$ cat src/rtl/instr_encoder_loader.sv
// instr_encoder_loader
// Builds RV32I instruction words (ADD, SUB, LW, SW, ADDI, LUI, JAL, NOP)
// from operation fields and writes them to consecutive instruction-memory
// words, so a program can be preloaded before the core leaves reset.
//
// Optional feature macro: ENC_RANGE_CHECK_EN
//   When defined, each accepted immediate is range-checked. An out-of-range
//   immediate is written as NOP and sets the sticky err flag. When the macro
//   is undefined, err is tied low and out-of-range bits are simply dropped.
//
// Ports:
//   clk, rst        clock, synchronous active-high reset
//   start           begin a load session (IDLE only)
//   base_addr       first byte address (low two bits ignored)
//   in_valid/ready  field bundle handshake (ready only while RUN)
//   in_op/rd/rs1/rs2/imm/last  instruction fields, last marks final word
//   mem_we/addr/wdata  instruction-memory write port, one cycle after accept
//   busy            session in progress (RUN or DONE)
//   done            one-cycle pulse coincident with the final write
//   word_count      words written in the current/last session
//   err             sticky immediate-range error
module instr_encoder_loader #(
  parameter int ADDR_W    = 8,
  parameter int MAX_WORDS = 64
) (
  input  logic              clk,
  input  logic              rst,
  input  logic              start,
  input  logic [ADDR_W-1:0] base_addr,
  input  logic              in_valid,
  output logic              in_ready,
  input  logic [2:0]        in_op,
  input  logic [4:0]        in_rd,
  input  logic [4:0]        in_rs1,
  input  logic [4:0]        in_rs2,
  input  logic [31:0]       in_imm,
  input  logic              in_last,
  output logic              mem_we,
  output logic [ADDR_W-1:0] mem_addr,
  output logic [31:0]       mem_wdata,
  output logic              busy,
  output logic              done,
  output logic [ADDR_W-1:0] word_count,
  output logic              err
);

  typedef enum logic [1:0] {S_IDLE, S_RUN, S_DONE} state_e;
  typedef enum logic [2:0] {
    OP_ADD = 3'd0, OP_SUB = 3'd1, OP_LW  = 3'd2, OP_SW  = 3'd3,
    OP_ADDI = 3'd4, OP_LUI = 3'd5, OP_JAL = 3'd6, OP_NOP = 3'd7
  } op_e;

  localparam logic [31:0] NOP_WORD = 32'h0000_0013;

  state_e            state_q, state_d;
  logic [ADDR_W-1:0] addr_q, addr_d;
  logic [ADDR_W-1:0] count_q, count_d;
  logic [ADDR_W-1:0] waddr_q, waddr_d;
  logic [31:0]       wdata_q, wdata_d;
  logic              we_q, we_d;
  logic              accept;
  logic              imm_bad;
  logic [31:0]       raw_word;
  logic [31:0]       enc_word;
  op_e               op;

  assign op     = op_e'(in_op);
  assign accept = in_valid && in_ready;

  // Encoder
  always_comb begin
    raw_word = NOP_WORD;
    unique case (op)
      OP_ADD:  raw_word = {7'b0000000, in_rs2, in_rs1, 3'b000, in_rd, 7'b0110011};
      OP_SUB:  raw_word = {7'b0100000, in_rs2, in_rs1, 3'b000, in_rd, 7'b0110011};
      OP_LW:   raw_word = {in_imm[11:0], in_rs1, 3'b010, in_rd, 7'b0000011};
      OP_SW:   raw_word = {in_imm[11:5], in_rs2, in_rs1, 3'b010, in_imm[4:0], 7'b0100011};
      OP_ADDI: raw_word = {in_imm[11:0], in_rs1, 3'b000, in_rd, 7'b0010011};
      OP_LUI:  raw_word = {in_imm[31:12], in_rd, 7'b0110111};
      OP_JAL:  raw_word = {in_imm[20], in_imm[10:1], in_imm[11], in_imm[19:12],
                           in_rd, 7'b1101111};
      OP_NOP:  raw_word = NOP_WORD;
      default: raw_word = NOP_WORD;
    endcase
  end

  always_comb begin
    imm_bad = 1'b0;
`ifdef ENC_RANGE_CHECK_EN
    unique case (op)
      OP_LW, OP_SW, OP_ADDI: imm_bad = !((&in_imm[31:11]) || !(|in_imm[31:11]));
      OP_LUI:                imm_bad = |in_imm[11:0];
      OP_JAL:                imm_bad = in_imm[0] || !((&in_imm[31:20]) || !(|in_imm[31:20]));
      default:               imm_bad = 1'b0;
    endcase
`endif
    enc_word = imm_bad ? NOP_WORD : raw_word;
  end

  // State and datapath registers
  always_ff @(posedge clk) begin
    if (rst) begin
      state_q <= S_IDLE;
      addr_q  <= '0;
      count_q <= '0;
      waddr_q <= '0;
      wdata_q <= '0;
      we_q    <= 1'b0;
    end else begin
      state_q <= state_d;
      addr_q  <= addr_d;
      count_q <= count_d;
      waddr_q <= waddr_d;
      wdata_q <= wdata_d;
      we_q    <= we_d;
    end
  end

  // Next-state and datapath update
  always_comb begin
    state_d = state_q;
    addr_d  = addr_q;
    count_d = count_q;
    waddr_d = waddr_q;
    wdata_d = wdata_q;
    we_d    = 1'b0;
    unique case (state_q)
      S_IDLE: begin
        if (start) begin
          addr_d  = base_addr & ~ADDR_W'(3);
          count_d = '0;
          state_d = S_RUN;
        end
      end
      S_RUN: begin
        if (accept) begin
          we_d    = 1'b1;
          waddr_d = addr_q;
          wdata_d = enc_word;
          addr_d  = addr_q + ADDR_W'(4);
          count_d = count_q + ADDR_W'(1);
          // The final write lands in DONE, so done and mem_we coincide.
          if (in_last || (count_d == ADDR_W'(MAX_WORDS)))
            state_d = S_DONE;
        end
      end
      S_DONE:  state_d = S_IDLE;
      default: state_d = S_IDLE;
    endcase
  end

  // Outputs
  always_comb begin
    in_ready = (state_q == S_RUN);
    busy     = (state_q == S_RUN) || (state_q == S_DONE);
    done     = (state_q == S_DONE);
  end

  assign mem_we     = we_q;
  assign mem_addr   = waddr_q;
  assign mem_wdata  = wdata_q;
  assign word_count = count_q;

`ifdef ENC_RANGE_CHECK_EN
  logic err_q;
  always_ff @(posedge clk) begin
    if (rst)
      err_q <= 1'b0;
    else if ((state_q == S_IDLE) && start)
      err_q <= 1'b0;
    else if (accept && imm_bad)
      err_q <= 1'b1;
  end
  assign err = err_q;
`else
  assign err = 1'b0;
`endif

endmodule

$ cat config.mk
export PLATFORM = asap7
export DESIGN_NAME = instr_encoder_loader
export DESIGN_NICKNAME = d
export VERILOG_FILES = /design/src/rtl/instr_encoder_loader.sv
export SDC_FILE = /design/constraint.sdc
export NUM_CORES = 1
export LEC_CHECK = 0
export ABC_AREA = 1
export BUFFER_PORTS_ARGS = -buffer_cell BUFx4_ASAP7_75t_R
export CAP_MARGIN = 40
export CORE_AREA = 1.2 1.2 10.9 11.1
export CORNER = BC
export CTS_CLUSTER_SIZE = 28
export DETAILED_ROUTE_END_ITERATION = 16
export DIE_AREA = 0 0 12.1 12.3
export GPL_TIMING_DRIVEN = 1
export PLACE_DENSITY_LB_ADDON = 0.3
export SLEW_MARGIN = 20
export SYNTH_ARGS = -nofsm -noshare
export SYNTH_HDL_FRONTEND = slang
export SYNTH_SLANG_ARGS = --single-unit
$ cat constraint.sdc
# times in ps, capacitances in fF
create_clock -name clk -period 230 [get_ports clk]
set_input_delay 46 -clock clk [delete_from_list [all_inputs] [get_ports clk]]
set_output_delay 46 -clock clk [all_outputs]
set_load 2 [all_outputs]
==> results of run 1 <==
==> worst reg2reg max path: stages (launching register included) <==
cell and delay [ps]:
DFFHQNx2 51, INVx2 10, NOR2x2 10, NAND2x2 17
NAND2x2 17, BUFx3 23, INVx1 12, AO21x1 19
OAI21x1 10, AOI21x1 11
==> kinds of logic after synthesis <==
family	Yosys count	share of synthesized area, %
AO/OA/AOI/OAI	114	30.52
buffers and inverters	92	11.75
AND/OR/NAND/NOR	86	19.20
flip-flops	53	37.62
XOR/XNOR	2	0.8162
other	1	0.1065
==> cells in the mapped netlist <==
cell type / instances
AND3x1: 9
AO22x1: 2
BUFx3: 3
AOI211x1: 2
OAI21x1: 5
XOR2x2: 1
BUFx2: 15
AND2x2: 23
OA21x2: 34
XOR2x1: 1
AO32x1: 2
NAND3x1: 1
AND2x4: 1
NOR2x1: 14
INVx2: 2
AOI21x1: 13
AOI221x1: 7
NAND2x2: 2
INVx1: 70
AO21x1: 40
TIELOx1: 1
OA211x2: 4
BUFx6f: 2
NOR2x2: 2
OR2x2: 1
AO221x1: 4
OAI22x1: 1
DFFHQNx1: 53
NAND2x1: 33
==> state kept, by name, indices dropped and copies added, names as in the netlist <==
signal / count
mem_addr: 6
word_count: 8
state_q: 2
mem_wdata: 30
addr_q: 6
mem_we: 1
==> power by group through the flow <==
stage          clock network [mW]  logic [mW]  registers (mW)
2_1_floorplan                   0       0.128           0.399
3_3_place_gp                    0       0.204           0.400
4_1_cts                     0.155       0.206           0.387
6_report                    0.152       0.204           0.387
5_1_grt                     0.165       0.214           0.389
3_5_place_dp                    0       0.205           0.401
==> path summary, 6_finish.rpt <==
path	start	to	cells past startpoint
worst max register to register	state_q[1]	addr_q[7]	9
worst max-delay path	state_q[1]	busy	5
worst min register to register	addr_q[7]	mem_addr[7]	1
worst min-delay path	in_imm[11]	mem_wdata[20]	3
==> final cells by class <==
type / instances / area, um2
fill: 555 / 39.13
multi-input combinational: 202 / 20.76
sequential: 53 / 15.47
timing repair buffer: 120 / 12.10
inverter: 72 / 3.178
tap: 72 / 2.100
clock buffer: 7 / 0.5540
tie: 3 / 0.1312
==> routing by layer <==
metal	vias up	routed length [um]	global-route usage, %
M1	1322	-	-
M6	0	0	0
M7	-	0	0
M5	0	51	2.749
M4	49	125	5.005
M2	1619	335	14.87
M3	177	398	13.95
==> layout by cell type (no fill, tap or decap), types with 3 or more instances in the layout <==
cell,count
BUFx4,110
INVx1,70
DFFHQNx1,52
AO21x1,40
OA21x2,34
NAND2x1,33
AND2x2,23
NOR2x1,14
AOI21x1,13
BUFx3,10
AND3x1,9
AOI221x1,7
BUFx2,6
OAI21x1,5
OA211x2,4
AO221x1,4
TIELOx1,3
==> what timing repair did <==
action	CTS	global route
gates resized for setup	0	1
endpoints found under the hold margin	0	0
endpoints found under the setup margin	0	1
setup buffers	0	2
==> metrics.yaml, run 1 <==
rsz0062_at_grt: "false"
cts_made_buffers: 5
fp.dieH_um: 12.30
endpoint_kind: "output pin"
fin_ws_ps: 9.874
fin_crit_sh_pct: 95.71
p_clk_share_pct: 20.4
skew_ps: 2.603
ys_seq_area_share_pct: 37.62
vias_per_cell: 5.987
initial_core_util_pct: 43.98
layout-drive-gt1-share_pct: 43.33
dp.final_hpwl_um: 731.9
finalHoldViolations: 0
yosys_warnings: 1
crit_path_start_kind: "flip-flop"
swShare_pct: 28.40
grt_overflow: 0
core_area_um2: 93.43
pwr-share-comb_pct: 27.5
grt_pass1_wl_um: 1456
drt_pre_antenna_iters: 3
critPathKind: "reg -> out"
avgRoutedWirePerCell_um: 1.720
htree_levels: 2
finalSetupViolations: 0
synthesis.area_um2: 41.09
cts_hold_buf: 0
cts_buffer_depth: 2
io_buffers: 110
reg2reg_slack_ps: 40
crit_chain: "INVx2 > NOR2x2 > BUFx3 > OR2x2 > BUFx4"
fmax_mhz: 4543
place_inst: 520
total_power_mw: 0.7429
area_growth_syn_to_layout_pct: 32.15
synthCells: 348
gp_congestion: 0.5178
required_ps: 184
vias: 3167
path_clk_slew_ps: 33
layout_min_cycle_time_ps: 220.1
status: "complete, no violations"
avgSynthCellArea_um2: 0.1181
internal_power_mw: 0.5319
switchingPower_mw: 0.2110
holdWs_ps: 22.55
dp_worst_setup_slack_ps: 36.43
root_buffer: "BUFx2"
fin_tns_setup_ps: 0
fin_util_pct: 58.11
max_stage_delay_ps: 51
grt_max_degree: 28
holdCritPathClass: "in -> reg"
yosysUniqueCellTypes: 29
placed_cell_area_um2: 53.55
fp-row-count: 36
fp.dieW_um: 12.10
seqPwrFrac_pct: 52.1
worst-path-max-fanout: 10
leakage_nw: 34.54
worst_pin_slew_ps: 64.55
antenna_cells: 0
netlist.area_leader.share_pct: 37.62
stdcell_area_um2: 54.30
cts_tree: "built"
grt_pass1_vias: 3235
cp_num_buf_inv: 3
dieArea_um2: 148.8
cap_viol_max_count: 0
cts.sinks: 53
nets: 520
cp_top_family: "buffers and inverters"
relSlewSlack_pct: 79.83
crit_arrival_ps: 174
drtIter0Drc: 62
final_cells: 529
ys_ff_latch: 53
grtUsageTotal_pct: 7.426
powerDensity_nw_per_um2: 13680
antenna_left: 0
clk_latency_ps: 41
drv_slew: 0
ios: 116
ir_worst_vdd_mv: 3.887
cp_slowest_cell: "DFFHQNx2"
synth_area_leaders: "DFFHQNx1 38%, AO21x1 8.5%, OA21x2 8.4%, INVx1 7.5%, NAND2x1 7.0%"
post-route-drc-count: 0
yosysTopAreaCell: "DFFHQNx1"
wl_um: 910
No activity file was read; power rests on OpenSTA's default activity.
==> run 2: changes to the inputs <==
--- a/config.mk
+++ b/config.mk
@@ -5,14 +5,13 @@
 export SDC_FILE = /design/constraint.sdc
 export NUM_CORES = 1
 export LEC_CHECK = 0
-export ABC_AREA = 1
 export BUFFER_PORTS_ARGS = -buffer_cell BUFx4_ASAP7_75t_R
 export CAP_MARGIN = 40
-export CORE_AREA = 1.2 1.2 10.9 11.1
+export CORE_AREA = 1.2 1.2 10.8 11
 export CORNER = BC
 export CTS_CLUSTER_SIZE = 28
 export DETAILED_ROUTE_END_ITERATION = 16
-export DIE_AREA = 0 0 12.1 12.3
+export DIE_AREA = 0 0 12 12.2
 export GPL_TIMING_DRIVEN = 1
 export PLACE_DENSITY_LB_ADDON = 0.3
 export SLEW_MARGIN = 20
==> metrics.yaml, run 2 <==
status: "complete, no violations"  # unchanged
hp-start: "rst"  # was in_imm[11]
reg2regPathDepth: 6  # was 9
drtIter0Drc: 116  # was 62
grtUsageTotal_pct: 7.494  # was 7.426%
htree_levels: 2  # unchanged
holdPathStages: 2  # was 3
root_buffer: "BUFx2"  # unchanged
r2r_start: "state_q[1]"  # unchanged
powerDensity_nw_per_um2: 14980  # was 13680 nW/um2
layout_common_cells: "110 x BUFx4, 54 x INVx1, 52 x DFFHQNx1, 37 x AO21x1, 27 x OA211x2"  # was 110 x BUFx4, 70 x INVx1, 52 x DFFHQNx1, 40 x AO21x1, 34 x OA21x2
ys_ff_latch: 53  # unchanged
critPathKind: "reg -> out"  # unchanged
fp.dieW_um: 12  # was 12.10 um
internal_power_mw: 0.5834  # was 0.5319 mW
dp.final_hpwl_um: 724  # was 731.9 um
path_clk_slew_ps: 38  # was 33 ps
area_growth_syn_to_layout_pct: 32.13  # was 32.15%
wl_um: 936  # was 910 um
layout-drive-gt1-share_pct: 47.70  # was 43.33%
stdcell_area_um2: 53.60  # was 54.30 um2
rsz0062_at_grt: "false"  # unchanged
seqPwrFrac_pct: 48.0  # was 52.1%
ys_seq_area_share_pct: 38.10  # was 37.62%
cap_viol_max_count: 0  # unchanged
synth.most_common_cell: "INVx1"  # unchanged
fin_util_pct: 59.34  # was 58.11%
layout_min_cycle_time_ps: 221.3  # was 220.1 ps
synth_flop_cell: "DFFHQNx1"  # unchanged
nets: 496  # was 520
regArea_um2: 15.47  # unchanged
reg2reg_slack_ps: 35  # was 40 ps
cts_tree: "built"  # unchanged
endpoint_kind: "output pin"  # unchanged
startpoint: "state_q[0]"  # was state_q[1]
relSlewSlack_pct: 78.73  # was 79.83%
post-route-drc-count: 0  # unchanged
synthesis.area_um2: 40.56  # was 41.09 um2
finalSetupViolations: 0  # unchanged
mostFrequentLayoutCell: "BUFx4"  # unchanged
hold_path_end: "word_count[7]"  # was mem_wdata[20]
worst_pin_slew_ps: 68.08  # was 64.55 ps
fp-row-count: 35  # was 36
netlist_top_cells_count: "54 x INVx1, 53 x DFFHQNx1, 37 x AO21x1"  # was 70 x INVx1, 53 x DFFHQNx1, 40 x AO21x1
io_buffers: 110  # unchanged
multi_input_area_um2: 20.30  # was 20.76 um2
drt_pre_antenna_iters: 4  # was 3
synthCells: 331  # was 348
yosysUniqueCellTypes: 35  # was 29
holdCritPathClass: "in -> reg"  # unchanged
finalHoldViolations: 0  # unchanged
crit_arrival_ps: 175  # was 174 ps
grt_pass1_vias: 3235  # unchanged
antenna_cells: 0  # unchanged
crit_path_start_kind: "flip-flop"  # unchanged
worst-path-max-fanout: 7  # was 10
cts_hold_buf: 0  # unchanged
swShare_pct: 27.30  # was 28.40%
cts.sinks: 53  # unchanged
cts_buffer_depth: 2  # unchanged
grt_pass1_wl_um: 1479  # was 1456 um
r2r_end: "word_count[7]"  # was addr_q[7]
largest_register_ffs: 30  # unchanged
fin_crit_sh_pct: 96.24  # was 95.71%
grt_overflow: 0  # unchanged
cts_made_buffers: 5  # unchanged
avgRoutedWirePerCell_um: 1.857  # was 1.720 um
switchingPower_mw: 0.2191  # was 0.2110 mW
synth_area_leaders: "DFFHQNx1 38%, AO21x1 8.0%, OA211x2 7.8%, INVx1 5.8%, OA21x2 4.5%"  # was DFFHQNx1 38%, AO21x1 8.5%, OA21x2 8.4%, INVx1 7.5%, NAND2x1 7.0%
netlist.area_leader.share_pct: 38.10  # was 37.62%
yosysTopAreaCell: "DFFHQNx1"  # unchanged
ios: 116  # unchanged
fp.dieH_um: 12.20  # was 12.30 um
ir_worst_vdd_mv: 4.378  # was 3.887 mV
yosys_warnings: 1  # unchanged
skew_ps: 4.228  # was 2.603 ps
vias: 3335  # was 3167
drv_slew: 0  # unchanged
vias_per_cell: 6.617  # was 5.987
avgSynthCellArea_um2: 0.1225  # was 0.1181 um2
grt_max_degree: 42  # was 28
initial_core_util_pct: 44.91  # was 43.98%
antenna_left: 0  # unchanged
gp_congestion: 0.5375  # was 0.5178
synthArstFlopShare_pct: 0  # unchanged
p_clk_share_pct: 26.9  # was 20.4%
dieArea_um2: 146.4  # was 148.8 um2
pwr-share-comb_pct: 25.1  # was 27.5%
required_ps: 184  # about the same
placed_cell_area_um2: 52.34  # was 53.55 um2
clk_latency_ps: 44  # was 41 ps
core_area_um2: 90.32  # was 93.43 um2
leakage_nw: 34.59  # was 34.54 nW
fmax_mhz: 4518  # was 4543 MHz
nFillCells: 512  # was 555
fin_tns_setup_ps: 0  # unchanged
## run 2: worst max-delay path, stage by stage (launching register included)
cell and delay (ps):
DFFHQNx2 55, INVx2 13, NAND2x2 13, INVx2 13, OR2x2 18, BUFx4 19
## run 2: kinds of logic after synthesis
group                  Yosys count  synth area share (%)
AO/OA/AOI/OAI                  124                 34.00
XOR/XNOR                         3                 1.186
buffers and inverters           84                 11.75
flip-flops                      53                 38.10
other                            1                0.1078
AND/OR/NAND/NOR                 66                 14.85
## run 2: power groups by stage
stage               logic, mW  registers, mW  clock network [mW]
floorplan               0.128          0.397                   0
global placement        0.199          0.398                   0
detailed placement      0.200          0.398                   0
CTS                     0.202          0.385               0.218
global route            0.210          0.387               0.227
finish                  0.201          0.385               0.216
## run 2: layout make-up
class / instances / share of cell area, %
flip-flops and latches: 53 / 28.86
clock inverters: 2 / 0.3264
repair buffers: 119 / 22.52
tie cells: 3 / 0.2448
clock buffers: 6 / 1.496
well taps: 70 / 3.808
multi-input cells: 193 / 37.87
inverters: 58 / 4.869
## run 2: through the flow
step	cells	hold WS [ps]	setup slack, ps	power [mW]
after floorplan	333	39.04	59.18	0.5252
after global placement	493	40.38	26.70	0.5970
after detailed placement	493	40.50	25.46	0.5988
after CTS	502	17.22	1.996	0.8053
after global routing	504	15.48	0.9855	0.8239
final	504	16.54	8.656	0.8026
## run 2: worst max path at each step
stage / end
3_5_place_dp: word_count[7]
5_1_grt: busy
6_report: busy
2_1_floorplan: mem_wdata[15]
3_3_place_gp: word_count[7]
4_1_cts: busy
## run 2: what timing repair did
item / 4_1_cts / 5_1_grt
setup buffers: 1 / 2
gates cloned: 0 / 0
endpoints found under the setup margin: 1 / 1
resized for setup: 0 / 1
pin swaps: 1 / 0
## run 2: per-layer routing
| layer | vias up | track usage (%) | wire (um) |
|---|---|---|---|
| M7 | - | 0 | 0 |
| M6 | 2 | 0 | 0 |
| M5 | 2 | 3.903 | 77 |
| M4 | 71 | 3.326 | 88 |
| M3 | 199 | 13.98 | 408 |
| M2 | 1721 | 15.68 | 362 |
| M1 | 1340 | - | - |
